File: config.mk
export PLATFORM = ihp-sg13g2
export DESIGN_NAME = priority_scan_seq
export DESIGN_NICKNAME = d
export VERILOG_FILES = /design/src/rtl/priority_scan_seq.sv
export SDC_FILE = /design/constraint.sdc
export NUM_CORES = 1
export LEC_CHECK = 0
export BUFFER_PORTS_ARGS = -buffer_cell sg13g2_buf_1
export CORE_MARGIN = 35
export CORE_UTILIZATION = 40
export CTS_CLUSTER_SIZE = 6
export DETAILED_ROUTE_END_ITERATION = 12
export MAX_ROUTING_LAYER = Metal4
export PLACE_DENSITY = 0.63
export RECOVER_POWER = 50
export SLEW_MARGIN = 20
export SYNTH_ARGS = -nofsm -noshare
export SYNTH_HDL_FRONTEND = slang
export SYNTH_SLANG_ARGS = --single-unit
File: constraint.sdc
create_clock -name clk -period 1.35 [get_ports clk]
set_clock_uncertainty 0.05 [all_clocks]
set_input_delay 0.27 -clock clk [delete_from_list [all_inputs] [get_ports clk]]
set_output_delay 0.27 -clock clk [all_outputs]
set_load 0.02 [all_outputs]
File: src/rtl/priority_scan_seq.sv
`default_nettype none
// ============================================================================
// Module   : priority_scan_seq
// Function : Chunk-serial leading/trailing one finder with valid/ready handshakes.
// Revision : 1.0 - initial release
// ============================================================================
module priority_scan_seq #(
   parameter  int WIDTH  = 32,
   parameter  int CHUNK  = 8,
   localparam int NCHUNK = WIDTH / CHUNK,
   localparam int POS_W  = $clog2(WIDTH + 1),
   localparam int CNT_W  = $clog2(NCHUNK + 1)
) (
   input  logic             clk,
   input  logic             rst_n,
   input  logic             in_valid,
   output logic             in_ready,
   input  logic [WIDTH-1:0] in_data,
   input  logic             in_mode,
   output logic             out_valid,
   input  logic             out_ready,
   output logic [POS_W-1:0] out_pos,
   output logic             out_zero,
   output logic [CNT_W-1:0] out_cycles
);

   localparam int IDX_W = (NCHUNK > 1) ? $clog2(NCHUNK) : 1;
   localparam int CP_W  = $clog2(CHUNK + 1);
   localparam logic [IDX_W-1:0] LAST_IDX = IDX_W'(NCHUNK - 1);

   typedef enum logic [1:0] {
      IDLE = 2'd0,
      SCAN = 2'd1,
      DONE = 2'd2
   } state_t;

   state_t           state;
   state_t           state_nxt;
   logic [WIDTH-1:0] data_q;
   logic             mode_q;
   logic [IDX_W-1:0] idx;
   logic [CNT_W-1:0] cnt;
   logic [POS_W-1:0] pos_q;
   logic             zero_q;
   logic [CHUNK-1:0] chunk;
   logic [CP_W-1:0]  chunk_pos;
   logic             chunk_hit;
   logic             chunk_last;
   logic [POS_W-1:0] hit_pos;

   always_comb begin
      chunk = '0;
      for (int i = 0; i < NCHUNK; i++) begin
         if (idx == IDX_W'(i)) begin
            chunk = data_q[i*CHUNK +: CHUNK];
         end
      end
   end

   // Last assignment wins: ascending sweep keeps the highest bit, descending the lowest.
   always_comb begin
      chunk_pos = '0;
      if (!mode_q) begin
         for (int b = 0; b < CHUNK; b++) begin
            if (chunk[b]) chunk_pos = CP_W'(b + 1);
         end
      end else begin
         for (int b = CHUNK - 1; b >= 0; b--) begin
            if (chunk[b]) chunk_pos = CP_W'(b + 1);
         end
      end
   end

   assign chunk_hit  = |chunk;
   assign chunk_last = mode_q ? (idx == LAST_IDX) : (idx == '0);
   assign hit_pos    = POS_W'(idx) * POS_W'(CHUNK) + POS_W'(chunk_pos);

   always_ff @(posedge clk or negedge rst_n) begin
      if (!rst_n) begin
         state <= IDLE;
      end else begin
         state <= state_nxt;
      end
   end

   always_comb begin
      state_nxt = state;
      in_ready  = 1'b0;
      out_valid = 1'b0;
      case (state)
         IDLE: begin
            in_ready = 1'b1;
            if (in_valid) state_nxt = SCAN;
         end
         SCAN: begin
            if (chunk_hit || chunk_last) state_nxt = DONE;
         end
         DONE: begin
            out_valid = 1'b1;
            if (out_ready) state_nxt = IDLE;
         end
         default: state_nxt = IDLE;
      endcase
   end

   always_ff @(posedge clk or negedge rst_n) begin
      if (!rst_n) begin
         data_q <= '0;
         mode_q <= 1'b0;
         idx    <= '0;
         cnt    <= '0;
         pos_q  <= '0;
         zero_q <= 1'b0;
      end else begin
         case (state)
            IDLE: begin
               if (in_valid) begin
                  data_q <= in_data;
                  mode_q <= in_mode;
                  idx    <= in_mode ? '0 : LAST_IDX;
                  cnt    <= '0;
               end
            end
            SCAN: begin
               cnt <= cnt + CNT_W'(1);
               if (chunk_hit) begin
                  pos_q  <= hit_pos;
                  zero_q <= 1'b0;
               end else if (chunk_last) begin
                  pos_q  <= '0;
                  zero_q <= 1'b1;
               end else begin
                  idx <= mode_q ? idx + IDX_W'(1) : idx - IDX_W'(1);
               end
            end
            default: ;
         endcase
      end
   end

   assign out_pos    = pos_q;
   assign out_zero   = zero_q;
   assign out_cycles = cnt;

endmodule
`default_nettype wire

# Word-level counts from Yosys, hierarchy flattened
# Cells that the tools add are included.
totals:
  reg_bits: 47
  inputBits: 37
  output_inout_bits: 12
  elab_cells: 72
op_classes:
  addsub: 4
  n_eq_ne: 10
  n_mux: 40
  n_reduce_logical: 11
ops:
  columns: ["op", "count"]
  rows:
  - ["two-way mux 4 bit", 16]
  - ["two-way mux 8 bit", 4]
  - ["two-way mux 2 bit", 8]
  - ["two-way mux 6 bit", 2]
  - ["inequality test 2 bit, second input constant", 5]
  - ["OR reduction 8 bit", 1]
  - ["adder 5 x 4 -> 6 bit", 1]
  - ["== test 2 bit, second input constant", 3]
  - ["two-way mux 1 bit", 6]
  - ["case mux 2 bit (3 select lines)", 1]
  - ["case mux 3 bit (2 select lines)", 1]
  - ["AND reduction 2 bit", 3]
  - ["== test 2 x 1 -> 1 bit, second input constant", 2]
  - ["logical NOT 2 bit", 2]
  - ["case mux 2 bit (2 select lines)", 1]
  - ["AND reduction 4 bit", 1]
  - ["nonzero test 2 bit", 2]
  - ["adder 3 x 1 -> 3 bit, second input constant", 1]
  - ["two-way mux 3 bit", 1]
  - ["AND reduction 3 bit", 1]
  - ["adder 2 x 1 -> 2 bit, second input constant", 1]
  - ["subtractor 2 x 1 -> 2 bit, second input constant", 1]
  - ["logical OR 1 bit", 1]

# Logic depth before layout (Yosys ltp)
# Gate-level depths: netlist of run 1.
depth:
  word_depth: 16
  mapped_depth: 9
  mapped_depth_nobuf: 6

# Worst setup path before layout of run 1
# Ideal clock, no wire load.
synth_path:
  path_kind: "reg-to-reg"
  from: "register idx[0]"
  to: "register pos_q[1] (netlist: out_pos[1])"
  setup_time_ns: 0.122
  arrival_time_ns: 1.291
  t_required_ns: 1.178
  path_slack_ns: -0.113
  stages_incl_launch_ff: 8
  path_buffers: 2
  period_less_slack_ns: 1.463
  cell_sequence: "dfrbpq_1 -> buf_16 -> mux4_1 -> or4_1 -> nor4_2 -> nand2b_1 -> buf_8 -> mux2_1"
synth_between:
  elab_chain_cells: 16
  elab_cells_between_ends: 30
  cone_classes: "add/sub (1); eq/ne (3); mux (22); reduce/logical (4)"
synth_rtl:
  columns: ["item", "line", "rtl"]
  rows:
  - ["start: declaration", "41", "logic [IDX_W-1:0] idx;"]
  - ["start signal: assignment", "120", "idx <= in_mode ? '0 : LAST_IDX;"]
  - ["start signal: assignment", "133", "idx <= mode_q ? idx + IDX_W'(1) : idx - IDX_W'(1);"]
  - ["logical NOT 2 bit", "54, 75", null]
  - ["two-way mux 8 bit (4 in series)", "54", "if (idx == IDX_W'(i)) begin"]
  - ["two-way mux 1 bit", "65", "if (chunk[b]) chunk_pos = CP_W'(b + 1);"]
  - ["two-way mux 4 bit (7 in series)", "65", null]
  - ["two-way mux 4 bit", "63", "if (!mode_q) begin"]
  - ["adder 5 x 4 -> 6 bit", "76", "assign hit_pos = POS_W'(idx) * POS_W'(CHUNK) + POS_W'(chunk_pos);"]
  - ["two-way mux 6 bit", "126", "if (chunk_hit) begin"]
  - ["end signal: assignment", "127", "pos_q <= hit_pos;"]
  - ["end: declaration", "43", "logic [POS_W-1:0] pos_q;"]
# Several ways; a longest one is shown, not always the timed one.
# A chain may end at the register's enable or synchronous reset.

# Worst setup path after layout of run 1
layout_path:
  from: "register idx[0]"
  to: "register idx[0]"
layout_between:
  elab_chain_cells: 8
  elab_cells_between_ends: 19
  cone_classes: "add/sub (2); eq/ne (5); mux (9); reduce/logical (3)"
layout_rtl:
  columns: ["item", "line", "rtl"]
  rows:
  - ["logical NOT 2 bit", "54, 75", null]
  - ["two-way mux 8 bit (4 in series)", "54", null]
  - ["OR reduction 8 bit", "74", "assign chunk_hit = |chunk;"]
  - ["inequality test 2 bit (no line)", null, null]
  - ["AND reduction 4 bit (no line)", null, null]
# Several ways; a longest one is shown, not always the timed one. The select of a mux whose other input is x is not followed.

==> out/qor.csv, run 1 <==
stage;metric;value;unit
placed_design;portBuffers;48;
clocking;hold_buffers;0;
route;antenna_left;0;
placed_design;dp_cells;271;
route;avgViaCountPerCell;5.80;
yosys;syn-cell-area;4190;um2
timing;worst_slew_pin_slew;0.295;ns
yosys;synth.ff_latch_count;47;
floorplanning;n_tap_cell;0;
clocking;clk_path_buf_depth;2;
route;vias;1706;
critical_path;critPathArrivalTime;1.54;ns
clocking;clockRootBuffer;buf_4;
floorplanning;fp.dieArea;29700;um2
timing;relSlewSlack;88.3;%
yosys;synth_top_cell_area_share;54.9;%
final_layout;diodes;0;
yosys;syn-instance-count;185;
floorplanning;io_pins;49;
final_layout;design_area;5030;um2
final_layout;layout_commonest_cell;buf_1;
pwr;vdd_drop_max;9.61;mV
yosys;synth_area_leaders;dfrbpq_1 55%, mux2_1 14%, mux4_1 7.3%;
timing;clock.fmax;665;MHz
yosys;synth_flop_cell;dfrbpq_1;
clocking;clkTransAtPathRegs;0.05;ns
route;wl;7970;um
timing;period_minus_slack;1.50;ns
worst_hold_path;min_path_type;in -> reg;
run_status;status;finished, violations left;
global_routing;grt_max_degree;9;
timing;finalMaxSlewViolations;0;
yosys;ys_seq_area_share;54.9;%
pwr;p_per_area;1190;nW/um2
floorplanning;start_util;41.7;%
yosys;yosysTopAreaCell;dfrbpq_1;
clocking;cts_tree;built;
run;drv_cap;0;
final_layout;fin_util;50.1;%
floorplanning;coreArea;10000;um2
clocking;h-tree-depth;3;
critical_path;crit_path_start_kind;register;
timing;hold_violations;0;
timing;drv_fanout;0;
final_layout;syn_to_final_growth;20.0;%
timing;post-route-period-util;111;%
yosys;syn_avg_cell_area;22.7;um2
clocking;worstSkewPairLatency;0.23;ns
placed_design;dpl_cell_area;4770;um2
yosys;synth.distinct_cells;30;
critical_path;crit_fanout;6;
floorplanning;num_rows;26;
critical_path;critical_path_class;reg -> reg;
global_routing;grt.overflow.total;0;
timing;fin_ws;-0.153;ns
critical_path;endpoint_kind;register;
clocking;cts.sinks;47;
final_layout;final_cell_mix;99 x buf_1, 46 x dfrbpq_1, 33 x mux2_1, 16 x o21ai_1;
route;firstDrtPassIters;4;
placed_design;hpwl;6320;um
route;drc;0;
clocking;numCtsBuffers;9;
timing;rsz0062_at_grt;true;
global_routing;first_global_vias;1857;
critical_path;required;1.39;ns
route;drtIter0Drc;72;
yosys;synth_fp_nets;222;
run_status;violations;negative setup slack;
global_routing;track_usage;5.13;%
final_layout;nNetsFinal;326;
pwr;cellLeakagePower;336;nW
timing;setup_viol;11;
floorplanning;die_h;172;um
floorplanning;die_x;172;um
global_routing;grt_pass1_wl;11800;um
global_routing;antenna_found_initial;0;
final_layout;finalNonFillerCells;294;
final_layout;drive_gt1_share;9.18;%
placed_design;place_ws;-0.212;ns
placed_design;gp_congestion;0.647;
yosys;yosys_warnings;1;
route;wl_per_cell;27.1;um
pwr;p_total;5.99;mW
==> per-layer routing <==
layer / vias to the layer above / wire length (um) / global-route usage, % / share of wire (%)
Metal3: 32 / 4170 / 7.04 / 52
Metal4: 0 / 97 / 0 / 1.2
Metal1: 935 / - / - / -
Metal5: - / 0 / - / 0
Metal2: 739 / 3700 / 7.83 / 46
==> worst paths after layout <==
kind                                        start                endpoint  slack (ns)  cells after the start
max                            idx[0]$_DFFE_PN0P_      idx[0]$_DFFE_PN0P_       -0.15                      7
min                                   in_data[27]  data_q[27]$_DFFE_PN0P_        0.17                      2
max reg2reg                    idx[0]$_DFFE_PN0P_      idx[0]$_DFFE_PN0P_       -0.15                      7
min reg2reg                out_pos[5]$_DFFE_PN0P_  out_pos[5]$_DFFE_PN0P_        0.24                      2
max in group asynchronous                   rst_n      idx[0]$_DFFE_PN0P_        0.42                      3
min in group asynchronous                   rst_n  data_q[19]$_DFFE_PN0P_        0.27                      1
==> cells in the mapped netlist, types with 2 or more instances <==
master and count:
dfrbpq_1 47, mux2_1 33, o21ai_1 16, nand2_1 11, inv_1 9, nor2_1 9, mux4_1 8, a22oi_1 6
a21o_1 5, buf_1 5, nand2b_1 5, a21oi_1 4, nor4_1 4, a221oi_1 3, nor3_1 3, buf_16 2
nand4_1 2
==> stage by stage <==
stage	hold slack [ns]	TNS (ns)
2_1_floorplan	0.246	-0.237
3_3_place_gp	0.224	-1.55
3_5_place_dp	0.227	-1.82
4_1_cts	0.162	-1.10
5_1_grt	0.141	-1.79
6_report	0.170	-0.858
==> final cells by class <==
class | count | area, um2
Multi-Input combinational cell | 119 | 1700
Fill cell | 592 | 5020
Timing Repair Buffer | 103 | 800
Clock inverter | 1 | 5.44
Clock buffer | 15 | 174
Inverter | 9 | 49.0
Sequential cell | 47 | 2300
==> report_power, final <==
group	total, mW	internal [mW]	switching (mW)
Sequential	3.06	2.80	0.261
Combinational	2.32	1.23	1.09
Clock	0.606	0.297	0.309
Total	5.99	4.33	1.66
==> state kept, by name (all words and copies together), names as in the netlist <==
name,count
data_q,32
out_pos,6
out_cycles,3
idx,2
state,2
mode_q,1
out_zero,1
==> worst max-delay path: stages (launching register included) <==
cell and delay (ns):
dfrbpq_2 0.20, buf_8 0.09, mux4_1 0.24, or4_1 0.23
nor4_2 0.15, buf_1 0.10, a22oi_1 0.11, a221oi_1 0.17
==> cells by family (layout without fill, tap and decap cells) <==
family,Yosys count,in the layout,synth area share [%]
AO/OA/AOI/OAI,35,35,8.78
AND/OR/NAND/NOR,42,42,9.09
XOR/XNOR,1,1,0.346
flip-flops,47,47,54.9
multiplexers,41,41,21.6
buffers and inverters,19,128,5.32
==> what timing repair did <==
action | 4_1_cts | 5_1_grt
endpoints found under the hold margin | 0 | 0
setup buffers | 10 | 2
endpoints found under the setup margin | 11 | 11
pin swaps | 5 | 4
resized for setup | 2 | 6
No activity file was read; power rests on OpenSTA's default activity.
==> inputs of run 2 (changes only) <==
--- a/config.mk
+++ b/config.mk
@@ -6,12 +6,14 @@
 export NUM_CORES = 1
 export LEC_CHECK = 0
 export BUFFER_PORTS_ARGS = -buffer_cell sg13g2_buf_1
+export CELL_PAD_IN_SITES_DETAIL_PLACEMENT = 0
+export CELL_PAD_IN_SITES_GLOBAL_PLACEMENT = 1
 export CORE_MARGIN = 35
 export CORE_UTILIZATION = 40
 export CTS_CLUSTER_SIZE = 6
 export DETAILED_ROUTE_END_ITERATION = 12
 export MAX_ROUTING_LAYER = Metal4
-export PLACE_DENSITY = 0.63
+export PLACE_DENSITY = 0.74
 export RECOVER_POWER = 50
 export SLEW_MARGIN = 20
 export SYNTH_ARGS = -nofsm -noshare
==> run 2 against run 1 <==
  * The run still ends with negative setup slack unresolved
  * Core utilization fell by 0.13 points
  * Sequential share of layout area rose by 0.12 points
  * Non-clock buffer count fell by 4
  * Flip-flop and latch count did not move
  * Global-route usage rose by 0.074 points
  * Via count fell by 1.8%
==> out/qor.csv, run 2 (same netlist as run 1, synthesis figures left out) <==
stage;metric;value;unit
clocking;cts_tree;built;
final_layout;drive_gt1_share;11.0;%
final_layout;nNetsFinal;322;
route;antenna_left;0;
clocking;clockRootBuffer;buf_4;
final_layout;fillers;560;
pwr;p_per_area;1200;nW/um2
final_layout;final_cell_mix;90 x buf_1, 46 x dfrbpq_1, 33 x mux2_1, 16 x o21ai_1, 12 x buf_2;
run;drv_cap;0;
run_status;status;finished, violations left;
critical_path;cpPeakStageDelay;0.29;ns
floorplanning;io_pins;49;
run_status;violations;negative setup slack;
timing;hold-worst-slack;0.166;ns
clocking;worstSkewPairLatency;0.23;ns
clocking;numCtsBuffers;9;
critical_path;cp_top_family;simple AND/OR/NAND/NOR gates;
placed_design;dpl_cell_area;4770;um2
worst_hold_path;min_path_type;in -> reg;
global_routing;first_global_vias;1834;
critical_path;crit_fanout;6;
timing;relSlewSlack;89.0;%
global_routing;track_usage;5.20;%
route;drtIter0Drc;79;
clocking;clkTransAtPathRegs;0.04;ns
final_layout;layout_commonest_cell;buf_1;
pwr;vdd_drop_max;9.73;mV
timing;rsz0062_at_grt;true;
clocking;hold_buffers;0;
timing;drv_fanout;0;
timing;fin_ws;-0.182;ns
timing;clock.fmax;653;MHz
critical_path;critPathBufInv;2;
critical_path;crit_path_start_kind;register;
timing;hold_violations;0;
placed_design;portBuffers;48;
critical_path;worstPathCellList;mux4_1 > or4_1 > nor4_2 > buf_1 > a22oi_1 > buf_1 > o21ai_1;
critical_path;required;1.40;ns
floorplanning;start_util;41.7;%
final_layout;multi_input_area;1710;um2
floorplanning;coreArea;10000;um2
floorplanning;die_x;172;um
floorplanning;num_rows;26;
floorplanning;die_h;172;um
critical_path;critical_path_class;reg -> reg;
global_routing;grt_pass1_wl;12000;um
route;wl_per_cell;27.5;um
clocking;h-tree-depth;3;
final_layout;diodes;0;
floorplanning;n_tap_cell;0;
global_routing;grt_max_degree;9;
global_routing;antenna_found_initial;0;
pwr;p_total;6.01;mW
placed_design;hpwl;6640;um
critical_path;critPathArrivalTime;1.58;ns
placed_design;gp_congestion;0.644;
final_layout;fin_util;49.9;%
final_layout;syn_to_final_growth;19.7;%
route;firstDrtPassIters;4;
timing;setup_viol;10;
final_layout;regArea;2300;um2
route;avgViaCountPerCell;5.78;
route;vias;1676;
timing;period_minus_slack;1.53;ns
global_routing;grt.overflow.total;0;
timing;post-route-period-util;113;%
clocking;clk_path_buf_depth;2;
route;drc;0;
pwr;cellLeakagePower;344;nW
floorplanning;fp.dieArea;29700;um2
timing;setup_tns;-1.39;ns
clocking;cts.sinks;47;
timing;worst_slew_pin_slew;0.275;ns
timing;finalMaxSlewViolations;0;
route;wl;7980;um
final_layout;design_area;5020;um2
critical_path;path_common_cell;buf_1;
final_layout;largest_reg_flops;32;
critical_path;crit_slowest_cell;mux4_1;
final_layout;regMostFlops;data_q;
critical_path;endpoint_kind;register;
==> run 2: what timing repair did <==
| action | CTS | global route |
|---|---|---|
| setup endpoints to repair | 11 | 11 |
| setup buffers | 0 | 4 |
| pin swaps | 0 | 14 |
| resized for setup | 3 | 9 |
==> run 2: power by group <==
group | switching [mW] | internal, mW | total (mW)
combinational | 1.07 | 1.25 | 2.32
clock | 0.301 | 0.297 | 0.598
sequential | 0.290 | 2.80 | 3.09
==> run 2: final timing paths <==
path                                       from                     to  slack (ns)  depth (start not counted)
max                          idx[0]$_DFFE_PN0P_     idx[1]$_DFFE_PN0P_       -0.18                          7
min reg2reg                out_zero$_DFFE_PN0P_   out_zero$_DFFE_PN0P_        0.24                          2
max reg2reg                  idx[0]$_DFFE_PN0P_     idx[1]$_DFFE_PN0P_       -0.18                          7
min in group asynchronous                 rst_n  data_q[3]$_DFFE_PN0P_        0.26                          1
min                                     in_mode     idx[0]$_DFFE_PN0P_        0.17                          2
max in group asynchronous                 rst_n  data_q[1]$_DFFE_PN0P_        0.45                          3
==> run 2: metrics by stage <==
stage | worst slack, ns | instances
global route | -0.266 | 290
CTS | -0.208 | 286
finish | -0.182 | 290
detailed placement | -0.185 | 270
global placement | -0.200 | 270
floorplan | -0.0758 | 185
==> run 2: area by class of cell <==
| class | instances | share of cell area (%) |
|---|---|---|
| Clock buffer | 15 | 3.47 |
| Clock inverter | 1 | 0.108 |
| Timing Repair Buffer | 99 | 15.5 |
| Inverter | 9 | 0.976 |
| Sequential cell | 47 | 45.9 |
| Multi-Input combinational cell | 119 | 34.0 |
==> run 2: per-layer routing <==
layer   vias to the layer above  global-route usage, %  wire, um
Metal5                        -                      -         0
Metal4                        0                      0       179
Metal3                       30                   7.09      4110
Metal2                      719                   8.01      3690
Metal1                      927                      -         -
==> inputs of run 3 (changes only) <==
--- a/config.mk
+++ b/config.mk
@@ -13,8 +13,9 @@
 export CTS_CLUSTER_SIZE = 6
 export DETAILED_ROUTE_END_ITERATION = 12
 export MAX_ROUTING_LAYER = Metal4
-export PLACE_DENSITY = 0.74
+export PLACE_DENSITY = 0.83
 export RECOVER_POWER = 50
+export SETUP_SLACK_MARGIN = 0.2
 export SLEW_MARGIN = 20
 export SYNTH_ARGS = -nofsm -noshare
 export SYNTH_HDL_FRONTEND = slang
==> run 3 against run 2 <==
  * The run still ends with negative setup slack unresolved
  * Flip-flop and latch count unchanged
  * Critical path type unchanged
  * Critical path depth stayed put
  * Sequential share of layout area grew 0.15 points
  * Critical endpoint is now out_pos[0]$_DFFE_PN0P_
  * Non-clock buffer count is 3 lower
==> out/qor.csv, run 3 (same netlist as run 1, synthesis figures left out) <==
stage;metric;value;unit
floorplanning;fp.dieArea;29700;um2
route;wl;7940;um
timing;rsz0062_at_grt;true;
route;drc;0;
placed_design;gp_congestion;0.643;
global_routing;metal4_usage;0;%
run;drv_cap;0;
timing;clock.fmax;655;MHz
critical_path;critical_path_class;reg -> reg;
clocking;h-tree-depth;3;
run_status;violations;negative setup slack;
timing;hold-worst-slack;0.167;ns
critical_path;required;1.42;ns
placed_design;portBuffers;48;
final_layout;layout_commonest_cell;buf_1;
final_layout;largest_reg_flops;32;
placed_design;place_ws;-0.181;ns
floorplanning;die_h;172;um
final_layout;final_cell_mix;86 x buf_1, 45 x dfrbpq_1, 33 x mux2_1, 16 x o21ai_1, 13 x buf_2;
global_routing;first_global_vias;1808;
floorplanning;num_rows;26;
floorplanning;die_x;172;um
critical_path;crit_path_start_kind;register;
pwr;p_per_area;1200;nW/um2
global_routing;grt_pass1_wl;11800;um
clocking;hold_buffers;0;
final_layout;diodes;0;
placed_design;dp_cells;266;
timing;drv_fanout;0;
clocking;worstSkewPairLatency;0.24;ns
timing;hold_violations;0;
final_layout;fin_util;49.8;%
clocking;clk_path_buf_depth;2;
pwr;p_total;6.02;mW
global_routing;track_usage;5.18;%
global_routing;busiest_layer;Metal2;
final_layout;finalNonFillerCells;287;
timing;worst_slew_pin_slew;0.220;ns
final_layout;syn_to_final_growth;19.4;%
critical_path;critPathArrivalTime;1.60;ns
timing;setup_tns;-1.41;ns
clocking;clockRootBuffer;buf_4;
timing;fin_ws;-0.177;ns
final_layout;drive_gt1_share;12.5;%
global_routing;antenna_found_initial;0;
global_routing;grt.overflow.total;0;
pwr;vdd_drop_max;13.7;mV
worst_hold_path;min_path_type;in -> reg;
run_status;status;finished, violations left;
final_layout;regMostFlops;data_q;
global_routing;grt_max_degree;9;
final_layout;nNetsFinal;319;
critical_path;crit_fanout;6;
route;avgViaCountPerCell;5.78;
timing;finalMaxSlewViolations;0;
route;vias;1659;
clocking;cts_tree;built;
clocking;cts.sinks;47;
timing;relSlewSlack;91.2;%
route;drtIter0Drc;83;
timing;period_minus_slack;1.53;ns
global_routing;use_metal2;8.71;%
route;firstDrtPassIters;4;
clocking;clkTransAtPathRegs;0.05;ns
floorplanning;start_util;41.7;%
critical_path;endpoint_kind;register;
placed_design;hpwl;6590;um
global_routing;grtUsagemetal3;6.47;%
pwr;cellLeakagePower;342;nW
route;antenna_left;0;
floorplanning;n_tap_cell;0;
timing;setup_viol;10;
floorplanning;coreArea;10000;um2
clocking;numCtsBuffers;9;
timing;post-route-period-util;113;%
final_layout;design_area;5010;um2
placed_design;dpl_cell_area;4730;um2
route;wl_per_cell;27.7;um
floorplanning;io_pins;49;
[run 3: cell count changes in the layout (fill, tap and decap cells not counted), sizes merged]
| cell | before | now |
|---|---|---|
| buf | 114 | 111 |
[run 3: routing by layer]
metal | wire length (um) | part of all wire, %
Metal5 | 0 | 0
Metal3 | 3750 | 47
Metal2 | 4130 | 52
Metal4 | 57 | 0.72
[run 3: worst paths after layout]
path | cells past startpoint | slack [ns] | startpoint | end
max in group asynchronous | 3 | 0.55 | rst_n | data_q[1]$_DFFE_PN0P_
max | 7 | -0.18 | idx[0]$_DFFE_PN0P_ | out_pos[0]$_DFFE_PN0P_
min in group asynchronous | 1 | 0.18 | rst_n | out_cycles[2]$_DFFE_PN0P_
max reg2reg | 7 | -0.18 | idx[0]$_DFFE_PN0P_ | out_pos[0]$_DFFE_PN0P_
min | 2 | 0.17 | in_mode | idx[0]$_DFFE_PN0P_
min reg2reg | 2 | 0.24 | out_pos[3]$_DFFE_PN0P_ | out_pos[3]$_DFFE_PN0P_
[run 3: what timing repair did]
item                       4_1_cts  5_1_grt
gates resized for setup          8        7
setup endpoints to repair       12       33
setup buffers                    3        2
cloned                           0        0
pin swaps                        8        3
[run 3: critical path, cell delays in order, from the launching register on]
cell,delay [ns]
dfrbpq_2,0.29
mux4_1,0.27
or4_1,0.24
nor4_2,0.19
nand2b_2,0.15
buf_2,0.09
a21oi_2,0.03
a21o_1,0.11
[run 3: area by class of cell]
cell class / count / area (um2)
inverters: 9 / 50.8
fillers: 582 / 5040
clock buffers: 15 / 174
multi-input cells: 119 / 1710
repair buffers: 96 / 760
clock inverters: 1 / 5.44
flip-flops and latches: 47 / 2310
[run 3: report_power, final]
group          internal [mW]  switching (mW)  total (mW)
combinational           1.25            1.05        2.30
sequential              2.80           0.310        3.11
clock                  0.297           0.305       0.602
